### src/rtl/cnn_pkg.sv
// Shared CNN datapath constants and types, used by the conv and pool layers.
// POOL_AVG_EN selects average pooling instead of max pooling; it changes the
// accumulator growth of each pool_cmp2 stage.
package cnn_pkg;

    localparam int DW    = 16;              // pixel width, signed fixed point
    localparam int FRAC  = 10;              // fractional bits of a pixel
    localparam int COLS  = 28;              // input pixels per row
    localparam int ROWS  = 28;              // input rows per frame
    localparam int ROW_W = $clog2(ROWS);    // row / line index width

    typedef logic signed [DW-1:0] pix_t;

`ifdef POOL_AVG_EN
    // Each pairwise reduce is an add, so every stage grows by one bit.
    localparam int ACC_GROW = 1;
`else
    // Each pairwise reduce is a max, so width is preserved.
    localparam int ACC_GROW = 0;
`endif

endpackage

### src/rtl/pool_cmp2.sv
// Two-input signed reduce used for both horizontal and vertical pooling.
// Max of the two operands by default; under POOL_AVG_EN a widening sum.
module pool_cmp2
    import cnn_pkg::*;
#(
    parameter int IW = cnn_pkg::DW
) (
    input  logic signed [IW-1:0]          i_a,
    input  logic signed [IW-1:0]          i_b,
    output logic signed [IW+ACC_GROW-1:0] o_y
);

    // Reduce the operand pair.
    always_comb begin
`ifdef POOL_AVG_EN
        o_y = {i_a[IW-1], i_a} + {i_b[IW-1], i_b};
`else
        o_y = (i_a > i_b) ? i_a : i_b;
`endif
    end

endmodule

### src/rtl/pool_lay1.sv
// 2x2 stride-2 pooling after conv layer 1: one 28-pixel row in per strobe,
// one 14-pixel pooled row out per pair of input rows.
// Define POOL_AVG_EN for average pooling; max pooling otherwise.
module pool_lay1
    import cnn_pkg::*;
#(
    parameter int COLS = cnn_pkg::COLS,
    parameter int ROWS = cnn_pkg::ROWS,
    parameter int DW   = cnn_pkg::DW
) (
    input  logic                     clk,
    input  logic                     rst,
    input  logic                     in_valid,
    input  logic [COLS*DW-1:0]       in_data,
    input  logic                     frame_start,
    output logic                     out_valid,
    output logic [(COLS/2)*DW-1:0]   out_data,
    output logic [ROW_W-1:0]         out_row,
    output logic                     frame_done
);

    localparam int HC = COLS / 2;           // pooled pixels per row
    localparam int HW = DW + ACC_GROW;      // horizontal reduce width
    localparam int VW = HW + ACC_GROW;      // vertical reduce width

    logic signed [HW-1:0]    w_h [HC];
    logic signed [VW-1:0]    w_v [HC];
    logic [HC*DW-1:0]        w_pool;
    logic                    w_last;

    logic [HC-1:0][HW-1:0]   r_buf;
    logic [ROW_W-1:0]        r_cnt;
    logic                    r_out_valid;
    logic [HC*DW-1:0]        r_out_data;
    logic [ROW_W-1:0]        r_out_row;
    logic                    r_frame_done;

    for (genvar j = 0; j < HC; j++) begin : g_col
        pool_cmp2 #(.IW(DW)) u_h (
            .i_a (in_data[(2*j)*DW +: DW]),
            .i_b (in_data[(2*j+1)*DW +: DW]),
            .o_y (w_h[j])
        );

        pool_cmp2 #(.IW(HW)) u_v (
            .i_a (r_buf[j]),
            .i_b (w_h[j]),
            .o_y (w_v[j])
        );

`ifdef POOL_AVG_EN
        // Divide the 4-pixel sum by 4 (floor) and keep the low DW bits.
        assign w_pool[j*DW +: DW] = w_v[j][DW+1:2];
`else
        assign w_pool[j*DW +: DW] = w_v[j];
`endif
    end

    assign w_last = (r_cnt == ROW_W'(ROWS - 1));

    // Row sequencing: buffer even rows, emit the pooled result on odd rows.
    always_ff @(posedge clk or negedge rst) begin
        if (!rst) begin
            r_buf        <= '0;
            r_cnt        <= '0;
            r_out_valid  <= 1'b0;
            r_out_data   <= '0;
            r_out_row    <= '0;
            r_frame_done <= 1'b0;
        end else if (!in_valid) begin
            r_out_valid  <= 1'b0;
            r_frame_done <= 1'b0;
        end else if (frame_start || !r_cnt[0]) begin
            // frame_start forces this row to be row 0, dropping any pending row.
            for (int unsigned j = 0; j < HC; j++) begin
                r_buf[j] <= w_h[j];
            end
            r_cnt        <= frame_start ? ROW_W'(1) : r_cnt + 1'b1;
            r_out_valid  <= 1'b0;
            r_frame_done <= 1'b0;
        end else begin
            r_out_data   <= w_pool;
            r_out_valid  <= 1'b1;
            r_out_row    <= r_cnt >> 1;
            r_frame_done <= w_last;
            r_cnt        <= w_last ? '0 : r_cnt + 1'b1;
        end
    end

    assign out_valid  = r_out_valid;
    assign out_data   = r_out_data;
    assign out_row    = r_out_row;
    assign frame_done = r_frame_done;

endmodule

### config.mk
export PLATFORM = asap7
export DESIGN_NAME = pool_lay1
export DESIGN_NICKNAME = d
export VERILOG_FILES = /design/src/rtl/cnn_pkg.sv /design/src/rtl/pool_cmp2.sv /design/src/rtl/pool_lay1.sv
export SDC_FILE = /design/constraint.sdc
export NUM_CORES = 2
export LEC_CHECK = 0
export CAP_MARGIN = 5
export CORE_UTILIZATION = 40
export CORNER = TC
export CTS_CLUSTER_SIZE = 24
export DETAILED_ROUTE_END_ITERATION = 10
export DONT_BUFFER_PORTS = 1
export HOLD_SLACK_MARGIN = 3.0
export SLEW_MARGIN = 20
export SYNTH_ARGS = -nofsm -noshare
export SYNTH_HDL_FRONTEND = slang
export SYNTH_SLANG_ARGS = --single-unit
export TNS_END_PERCENT = 20
### constraint.sdc
# times in ps, capacitances in fF
create_clock -name clk -period 740 [get_ports clk]
set_input_delay 148 -clock clk [delete_from_list [all_inputs] [get_ports clk]]
set_output_delay 148 -clock clk [all_outputs]
set_load 10 [all_outputs]
### asap7_excerpts/config.mk
# Some lines of asap7/config.mk
# The design's config.mk overrides what is set with ?=.
export DONT_USE_CELLS          = *x1p*_ASAP7* *xp*_ASAP7*
export DONT_USE_CELLS          += SDF* ICG*
export MIN_ROUTING_LAYER       ?= M2
export MIN_CLK_ROUTING_LAYER   ?= M4
export MAX_ROUTING_LAYER       ?= M7
### asap7_excerpts/tech.lef
# Some lines of asap7/lef/asap7_tech_1x_201209.lef
LAYER M1
  TYPE ROUTING ;
  DIRECTION VERTICAL ;
  PITCH 0.036 ;
  WIDTH 0.018 ;
END M1
LAYER M2
  TYPE ROUTING ;
  DIRECTION HORIZONTAL ;
  WIDTH 0.018 ;
  PITCH 0.045 0.036 ;
END M2
LAYER M3
  TYPE ROUTING ;
  DIRECTION VERTICAL ;
  PITCH 0.036 ;
  WIDTH 0.018 ;
END M3
LAYER M4
  TYPE ROUTING ;
  DIRECTION HORIZONTAL ;
  PITCH 0.048 ;
  WIDTH 0.024 ;
END M4
LAYER M5
  TYPE ROUTING ;
  DIRECTION VERTICAL ;
  PITCH 0.048 ;
  WIDTH 0.024 ;
END M5
LAYER M6
  TYPE ROUTING ;
  DIRECTION HORIZONTAL ;
  PITCH 0.064 ;
  WIDTH 0.032 ;
END M6
LAYER M7
  TYPE ROUTING ;
  DIRECTION VERTICAL ;
  PITCH 0.064 ;
  WIDTH 0.032 ;
  TYPE ROUTING ;
  DIRECTION VERTICAL ;
END M7
# Some lines of asap7/lef/asap7sc7p5t_28_R_1x_220121a.lef
SITE asap7sc7p5t
  CLASS CORE ;
  SIZE 0.054 BY 0.270 ;
END asap7sc7p5t
### asap7_excerpts/setRC.tcl
# Some lines of asap7/setRC.tcl
# Resistance in kohm and capacitance in fF, per um of wire. Final timing uses extracted values instead.
set_layer_rc -layer M2 -resistance 4.62311E-02 -capacitance 1.84542E-01
set_layer_rc -layer M3 -resistance 3.63251E-02 -capacitance 1.53955E-01
set_layer_rc -layer M4 -resistance 2.03083E-02 -capacitance 1.89434E-01
set_layer_rc -layer M5 -resistance 1.93005E-02 -capacitance 1.71593E-01
set_layer_rc -layer M6 -resistance 1.18619E-02 -capacitance 1.76146E-01
set_layer_rc -layer M7 -resistance 1.25311E-02 -capacitance 1.47030E-01
set_wire_rc -signal -resistance 3.23151E-02 -capacitance 1.73323E-01
set_wire_rc -clock -resistance 5.13971E-02 -capacitance 1.44549E-01
### asap7_excerpts/cells.lib
/* Excerpt of the cell library that the flow read, with its values unchanged. Cells: for some kinds
   of gate, the type with the most total area after synthesis. Some cells of the worst setup path
   after layout are included. Some of that path's arcs have their delay table, in full. Of an arc's
   conditions, only those that set its delay on the path are kept. Further tables are examples, with
   their first few index points only. Units and nominal conditions, the same in each file, are given
   once. Everything else is left out. */
/* asap7/lib/NLDM/asap7sc7p5t_AO_RVT_TT_nldm_211120.lib.gz */
library (asap7sc7p5t_AO_RVT_TT_nldm_211120) {
  delay_model : table_lookup;
  capacitive_load_unit (1,ff);
  leakage_power_unit : "1pW";
  time_unit : "1ps";
  voltage_unit : "1V";
  input_threshold_pct_fall : 50;
  input_threshold_pct_rise : 50;
  nom_temperature : 25;
  nom_voltage : 0.7;
  output_threshold_pct_fall : 50;
  output_threshold_pct_rise : 50;
  slew_lower_threshold_pct_fall : 10;
  slew_lower_threshold_pct_rise : 10;
  slew_upper_threshold_pct_fall : 90;
  slew_upper_threshold_pct_rise : 90;
  operating_conditions (PVT_0P7V_25C) {
    process : 1;
    temperature : 25;
    voltage : 0.7;
  }
  lu_table_template (delay_template_7x7_x1) {
    variable_1 : input_net_transition;
    variable_2 : total_output_net_capacitance;
  }
  power_lut_template (power_template_7x7_x1) {
    variable_1 : input_transition_time;
    variable_2 : total_output_net_capacitance;
  }
  cell (AO21x1_ASAP7_75t_R) {
    area : 0.08748;
    leakage_power () {
      value : 121.333;
    }
    pin (Y) {
      direction : output;
      function : "(A1 * A2) + (B)";
      max_capacitance : 46.08;
      internal_power () {
        related_pin : "B";
        when : "(!A1 * !A2)";
        rise_power (power_template_7x7_x1) {
          index_1 ("5, 10");
          index_2 ("0.72, 1.44, 2.88");
          values ( \
            "0.101072, 0.105126, 0.108445", \
            "0.096912, 0.100737, 0.104178" \
          );
        }
      }
    }
    pin (A1) {
      direction : input;
      capacitance : 0.556025;
    }
    pin (A2) {
      direction : input;
      capacitance : 0.57002;
    }
    pin (B) {
      direction : input;
      capacitance : 0.570737;
    }
  }
  cell (AO221x1_ASAP7_75t_R) {
    area : 0.1458;
    pin (Y) {
      direction : output;
      function : "(A1 * A2) + (B1 * B2) + (C)";
      max_capacitance : 46.08;
      timing () {
        related_pin : "A1";
        timing_sense : positive_unate;
        timing_type : combinational;
        when : "(A2 * B1 * !B2 * !C)";
        cell_fall (delay_template_7x7_x1) {
          index_1 ("5, 10, 20, 40, 80, 160, 320");
          index_2 ("0.72, 1.44, 2.88, 5.76, 11.52, 23.04, 46.08");
          values ( \
            "28.8055, 32.371, 38.2994, 48.591, 67.7152, 105.177, 179.87", \
            "30.0075, 33.5783, 39.5075, 49.7775, 68.9144, 106.39, 181.078", \
            "32.0671, 35.6536, 41.5756, 51.8705, 70.9952, 108.471, 183.159", \
            "35.7543, 39.3715, 45.3258, 55.6424, 74.7421, 112.226, 186.917", \
            "41.1159, 44.8649, 51.0079, 61.377, 80.6674, 118.129, 192.805", \
            "48.7278, 52.7553, 59.2069, 69.981, 89.4735, 127.1, 201.882", \
            "58.8675, 63.3675, 70.3724, 81.7132, 101.499, 139.191, 214.034" \
          );
        }
      }
    }
    pin (A1) {
      direction : input;
      capacitance : 0.47191;
    }
    pin (A2) {
      direction : input;
      capacitance : 0.437606;
    }
    pin (B1) {
      direction : input;
      capacitance : 0.517836;
    }
    pin (B2) {
      direction : input;
      capacitance : 0.484954;
    }
    pin (C) {
      direction : input;
      capacitance : 0.481658;
    }
  }
}
/* asap7/lib/NLDM/asap7sc7p5t_INVBUF_RVT_TT_nldm_220122.lib.gz */
library (asap7sc7p5t_INVBUF_RVT_TT_nldm_211120) {
  lu_table_template (delay_template_7x7_x1) {
    variable_1 : input_net_transition;
    variable_2 : total_output_net_capacitance;
  }
  cell (BUFx3_ASAP7_75t_R) {
    area : 0.08748;
    pin (Y) {
      direction : output;
      function : "A";
      max_capacitance : 92.16;
      timing () {
        related_pin : "A";
        timing_sense : positive_unate;
        timing_type : combinational;
        cell_rise (delay_template_7x7_x1) {
          index_1 ("5, 10, 20, 40, 80, 160, 320");
          index_2 ("1.44, 2.88, 5.76, 11.52, 23.04, 46.08, 92.16");
          values ( \
            "15.3359, 17.743, 21.9643, 29.8402, 45.2127, 75.7325, 136.685", \
            "17.108, 19.5031, 23.7218, 31.6066, 46.9681, 77.5072, 138.462", \
            "20.3993, 22.7706, 26.961, 34.7612, 50.1283, 80.6707, 141.619", \
            "25.6271, 28.069, 32.3295, 40.228, 55.5787, 85.9752, 146.954", \
            "32.6833, 35.2581, 39.5581, 47.4627, 62.842, 93.3083, 154.336", \
            "41.9449, 44.8229, 49.3642, 57.2867, 72.6131, 103.187, 164.469", \
            "53.6869, 56.99, 62.0785, 70.2437, 85.4655, 115.86, 176.886" \
          );
        }
      }
    }
    pin (A) {
      direction : input;
      capacitance : 0.62959;
    }
  }
  cell (INVx1_ASAP7_75t_R) {
    area : 0.04374;
    leakage_power () {
      value : 51.1588;
    }
    pin (Y) {
      direction : output;
      function : "!A";
      max_capacitance : 46.08;
    }
    pin (A) {
      direction : input;
      capacitance : 0.619928;
    }
  }
}
/* asap7/lib/NLDM/asap7sc7p5t_OA_RVT_TT_nldm_211120.lib.gz */
library (asap7sc7p5t_OA_RVT_TT_nldm_211120) {
  lu_table_template (delay_template_7x7_x1) {
    variable_1 : input_net_transition;
    variable_2 : total_output_net_capacitance;
  }
  cell (OA211x2_ASAP7_75t_R) {
    area : 0.11664;
    leakage_power () {
      value : 158.446;
    }
    pin (Y) {
      direction : output;
      function : "(A1 * B * C) + (A2 * B * C)";
      max_capacitance : 92.16;
      timing () {
        related_pin : "C";
        timing_sense : positive_unate;
        timing_type : combinational;
        when : "(A1 * A2 * B)";
        cell_fall (delay_template_7x7_x1) {
          index_1 ("5, 10, 20, 40, 80, 160, 320");
          index_2 ("1.44, 2.88, 5.76, 11.52, 23.04, 46.08, 92.16");
          values ( \
            "37.0058, 41.0607, 47.5157, 58.1901, 77.7215, 115.512, 190.652", \
            "38.6479, 42.7264, 49.1665, 59.8445, 79.4002, 117.215, 192.336", \
            "42.104, 46.1781, 52.5883, 63.3702, 82.926, 120.724, 195.861", \
            "49.774, 53.8421, 60.2916, 71.0875, 90.6308, 128.458, 203.58", \
            "64.0913, 68.2256, 74.6866, 85.4773, 104.973, 142.811, 217.838", \
            "86.499, 91.0953, 98.195, 109.334, 129.061, 166.855, 241.953", \
            "118.42, 123.889, 131.769, 143.737, 163.894, 201.632, 276.585" \
          );
        }
      }
    }
    pin (A1) {
      direction : input;
      capacitance : 0.488092;
    }
    pin (A2) {
      direction : input;
      capacitance : 0.516908;
    }
    pin (B) {
      direction : input;
      capacitance : 0.393812;
    }
    pin (C) {
      direction : input;
      capacitance : 0.404454;
    }
  }
}
/* asap7/lib/NLDM/asap7sc7p5t_SEQ_RVT_TT_nldm_220123.lib */
library (asap7sc7p5t_SEQ_RVT_TT_nldm_220123) {
  power_lut_template (passive_power_template_7x1) {
    variable_1 : input_transition_time;
  }
  cell (DFFASRHQNx1_ASAP7_75t_R) {
    area : 0.37908;
    leakage_power () {
      value : 288.555;
    }
    pin (QN) {
      direction : output;
      function : "IQN";
      max_capacitance : 46.08;
    }
    pin (CLK) {
      direction : input;
      capacitance : 0.462899;
      internal_power () {
        when : "(!D * !RESETN * !SETN * !QN)";
        rise_power (passive_power_template_7x1) {
          index_1 ("5, 10");
          values ( \
            "0.267014, 0.264108" \
          );
        }
      }
    }
    pin (D) {
      direction : input;
      capacitance : 0.561679;
    }
    pin (RESETN) {
      direction : input;
      capacitance : 0.73979;
    }
    pin (SETN) {
      direction : input;
      capacitance : 1.07945;
    }
    ff (IQN,IQNN) {
      clear : "!SETN";
      clocked_on : "CLK";
      next_state : "!D";
      preset : "!RESETN";
    }
  }
}
/* asap7/lib/NLDM/asap7sc7p5t_SIMPLE_RVT_TT_nldm_211120.lib.gz */
library (asap7sc7p5t_SIMPLE_RVT_TT_nldm_211120) {
  cell (XNOR2x2_ASAP7_75t_R) {
    area : 0.16038;
    leakage_power () {
      value : 236.537;
    }
    pin (Y) {
      direction : output;
      function : "(A * B) + (!A * !B)";
      max_capacitance : 92.16;
    }
    pin (A) {
      direction : input;
      capacitance : 0.972655;
    }
    pin (B) {
      direction : input;
      capacitance : 0.940348;
    }
  }
}
# The excerpt's cells in the synthesized netlist

Instances and area:

| cell                          | number | area of all instances (sq um) |
|---|---|---|
| DFFASRHQNx1                   | 459    | 173.998 |
| AO21x1                        | 446    | 39.016 |
| XNOR2x2                       | 234    | 37.529 |
| OA211x2                       | 295    | 34.409 |
| INVx1                         | 707    | 30.924 |
| AO221x1                       | 40     | 5.832 |
| BUFx3                         | 10     | 0.875 |
| types not in the excerpt (41) | 2,606  | 283.916 |
| all cells                     | 4,797  | 606.499 |

# Cell delays on the worst setup path of the routed design

With extracted wires. A load is pins plus wire; the timer also models wire resistance, so a delay can differ from the table's value at that load.

Kind: input to register
Arrival at the input port: 148.0 ps

Arcs:

| cell    | pins    | transitions  | input wire delay (ps) | input transition (ps) | fanout | output load (fF) | cell delay (ps) | arrival at the output (ps) |
|---|---|---|---|---|---|---|---|---|
| XNOR2x2 | B to Y  | rise to fall | 0.2                   | 0.6                   | 1      | 0.73             | 31.0            | 179.2 |
| OA211x2 | C to Y  | fall to fall | 0.1                   | 9.5                   | 3      | 2.34             | 40.9            | 220.2 |
| AO221x1 | A1 to Y | fall to fall | 0.2                   | 18.8                  | 1      | 0.73             | 31.9            | 252.2 |
| AO21x1  | B to Y  | fall to fall | 0.1                   | 12.1                  | 4      | 4.02             | 34.3            | 286.6 |
| OA21x2  | A2 to Y | fall to fall | 0.6                   | 33.1                  | 2      | 1.69             | 32.8            | 320.0 |
| NAND2x1 | B to Y  | fall to rise | 0.1                   | 12.6                  | 17     | 14.27            | 64.4            | 384.5 |
| BUFx3   | A to Y  | rise to rise | 0.9                   | 138.1                 | 6      | 4.87             | 45.2            | 430.6 |
| AOI21x1 | A2 to Y | rise to fall | 0.4                   | 22.1                  | 3      | 3.38             | 19.5            | 450.4 |
| MAJx2   | C to Y  | fall to fall | 0.3                   | 27.6                  | 1      | 1.14             | 32.8            | 483.5 |
| MAJx2   | C to Y  | fall to fall | 0.1                   | 11.6                  | 1      | 0.76             | 27.5            | 511.1 |
| OA211x2 | A1 to Y | fall to fall | 0.1                   | 10.2                  | 16     | 12.45            | 54.7            | 565.9 |
| NOR2x1  | A to Y  | fall to rise | 1.3                   | 54.4                  | 15     | 11.01            | 62.5            | 629.7 |
| OA21x2  | A1 to Y | rise to rise | 2.4                   | 107.5                 | 1      | 0.60             | 40.4            | 672.5 |
| AND2x2  | A to Y  | rise to rise | 0.0                   | 11.5                  | 1      | 0.64             | 19.2            | 691.7 |

Arrival time: 691.7 ps
Required time: 820.3 ps
Setup slack: 128.6 ps

==> summary.txt <==
Number of global-route vias before repair -> 40900
Final worst-path cycle share -> 82.6%
# IOs -> 683
H-tree depth -> 1
Fin util -> 42.9%
Layout cell share with drive strength beyond 1 -> 36.1%
Clock sink total -> 459
Worst skew pair latency -> 111 ps
Placement row count -> 143
Worst setup EP type -> flop
DPL Wire Length -> 12.8 mm
Status -> finished clean
GRT Overall Usage -> 11.5%
Leakage power -> 0.440 uW
Gates resized, CTS repair -> 0
Hold Path Class -> in2async
Fin worst setup slack -> 129 ps
CTS root buffer -> BUFx8
Max-cap viol count -> 0
RSZ-0062 raised after global routing -> false
Largest net degree at the start of global routing -> 136
Starting Density -> 40.4%
Port buffer count -> 0
Ys async rst share -> 100%
Area of the core -> 0.00150 sq mm
Nets -> 5576
Die Y -> 40.9 microns
Tightest Pin Transition -> 251 ps
Reg2Reg Depth -> 9
Crit start category -> primary input
Fin cells -> 5506
Fin. max-slew vios -> 0
Fin. Hold Viols -> 0
Fill count -> 7693
Register clock-pin slew on the reported worst setup and hold paths -> 17 ps
Routed Antenna Nets -> 0
#FFs+latches synth -> 459
Placer Congestion -> 0.606
Mapped Area -> 606 sq um
CP Max Fanout -> 17
Drt initial violations -> 899
Diodes inserted -> 0
Power Density -> 5950 mW/mm^2
CTS tree -> built
First-pass GRT wire length -> 24.4 mm
Setup Viol. Count Final -> 0
Post-Syn Instances -> 4797
WP data arrival -> 692 ps
WHS -> 20.8 ps
Hold buffer count at CTS -> 1
Class of the most critical setup path -> in2reg
Mean Syn Cell Area -> 0.126 sq um
Die area -> 0.00168 sq mm
Placement Setup Slack -> 33.5 ps
Max VDD drop -> 2.46 mV
Dpl cells -> 5441
Most common library cell in the layout ignoring fill and taps -> INVx1
Critical Path RT -> 820 ps
Area growth syn-to-layout -> 6.07%
GRT overflow -> 0
Warnings from Yosys -> 1
Wire per inst -> 3.06 microns
Final min period -> 611 ps
Cell variety after synth -> 48
DRT Wirelength -> 16.8 mm
Total number of vias -> 47300
Number of remaining DRC errors -> 0
Pre-antenna DRT Iters -> 4
TritonCTS buffer count -> 30
Post-CTS setup buffers -> 0
FMAX -> 1.64 GHz
Layout Skew -> 16.9 ps
Vias per cell -> 8.60
Slew Limit Headroom -> 21.5%
Die width -> 40.9 microns
Top FF cell, synth -> DFFASRHQNx1
Most frequent cells in the layout -> INVx1 (706), DFFASRHQNx1 (459), TIEHIx1 (459)
CTS Buffer Depth -> 3
Part of the Yosys area used for sequential elements -> 28.7%
Final TNS setup -> 0 ps
logic make-up (layout without fill, tap and decap cells):
kind of cell	after synthesis	count (layout)	share of synthesized area, %
compound gates	1625	1625	32.6
simple gates	1359	1359	20.6
buf+inv	969	862	8.30
flops	459	459	28.7
xor+xnor	294	294	7.79
fa+ha+maj	89	89	1.93
other cells	2	460	0.0144
state kept, by name, summed over array words and instances (netlist names):
name / count
frame_done: 1
out_data: 224
out_row: 4
out_valid: 1
r_buf: 224
r_cnt: 5
metal layers:
layer,global-route usage [%],routed length [microns],vias up
M4,5.65,2420,543
M7,0,0,-
M5,3.02,824,14
M3,22.5,7740,3233
M6,0.0517,8,4
M2,25.0,5840,26400
M1,-,-,17100
worst max-delay path, stage by stage:
cell     delay (ps)
XNOR2x2          31
OA211x2          41
AO221x1          32
AO21x1           34
OA21x2           33
NAND2x1          64
BUFx3            45
AOI21x1          19
MAJx2            33
MAJx2            28
OA211x2          55
NOR2x1           63
OA21x2           40
AND2x2           19
final cells by class:
type / count / area, sq um / area share, %
Inverter: 707 / 31.0 / 4.81
Tap cell: 358 / 10.4 / 1.62
Multi-Input combinational cell: 3367 / 382 / 59.4
Clock inverter: 11 / 1.12 / 0.175
Sequential cell: 459 / 174 / 27.0
Timing Repair Buffer: 99 / 12.9 / 2.01
Tie cell: 460 / 20.1 / 3.13
Clock buffer: 45 / 11.7 / 1.81
synth_stat cells (10+ instances only):
master	instances	share of area, %
DFFASRHQNx1	459	29
OA21x2	326	5.5
OA211x2	295	5.7
AO21x1	446	6.4
NOR2x1	85	1.2
AND2x2	213	3.1
BUFx2	249	3.0
OR3x1	198	2.9
AOI22x1	52	1.3
AND5x1	28	0.54
MAJx2	89	1.9
AND3x1	105	1.5
AO221x1	40	0.96
OR2x2	296	4.3
AOI221x1	14	0.47
XNOR2x2	234	6.2
OA31x2	15	0.54
OR5x1	15	0.29
AO31x2	88	3.4
XOR2x2	54	1.4
OAI22x1	29	0.70
OAI21x1	47	0.90
INVx1	707	5.1
NAND2x1	153	2.2
BUFx3	10	0.14
AOI21x1	56	1.1
AND4x1	87	1.5
AOI211x1	63	1.8
OA22x2	47	1.1
NOR3x1	10	0.26
OR4x1	159	2.7
AO211x2	20	0.77
AO22x1	56	1.2
path summary, 6_finish.rpt:
check / start / to / slack (ps)
setup / recovery: in_data[61] / out_data[20] / 129
hold / removal: rst / r_buf[52] / 21
setup reg to reg: r_buf[211] / out_data[210] / 266
hold reg to reg: out_data[175] / out_data[175] / 56
max in group asynchronous: rst / out_data[145] / 400
min in group clk: frame_start / out_row[0] / 38
per-stage QoR:
stage / power (uW) / instance area [sq um]
6_report: 3830 / 643
5_1_grt: 3950 / 643
4_1_cts: 3840 / 640
3_5_place_dp: 3220 / 628
3_3_place_gp: 3210 / 628
2_1_floorplan: 2980 / 627
report_power, final:
part | leakage, uW | switching [uW] | internal, uW
Combinational | 0.338 | 1310 | 798
Clock | 0.0190 | 287 | 335
Sequential | 0.0835 | 136 | 965
Total | 0.440 | 1730 | 2100
(Power assumes the default switching activity.)
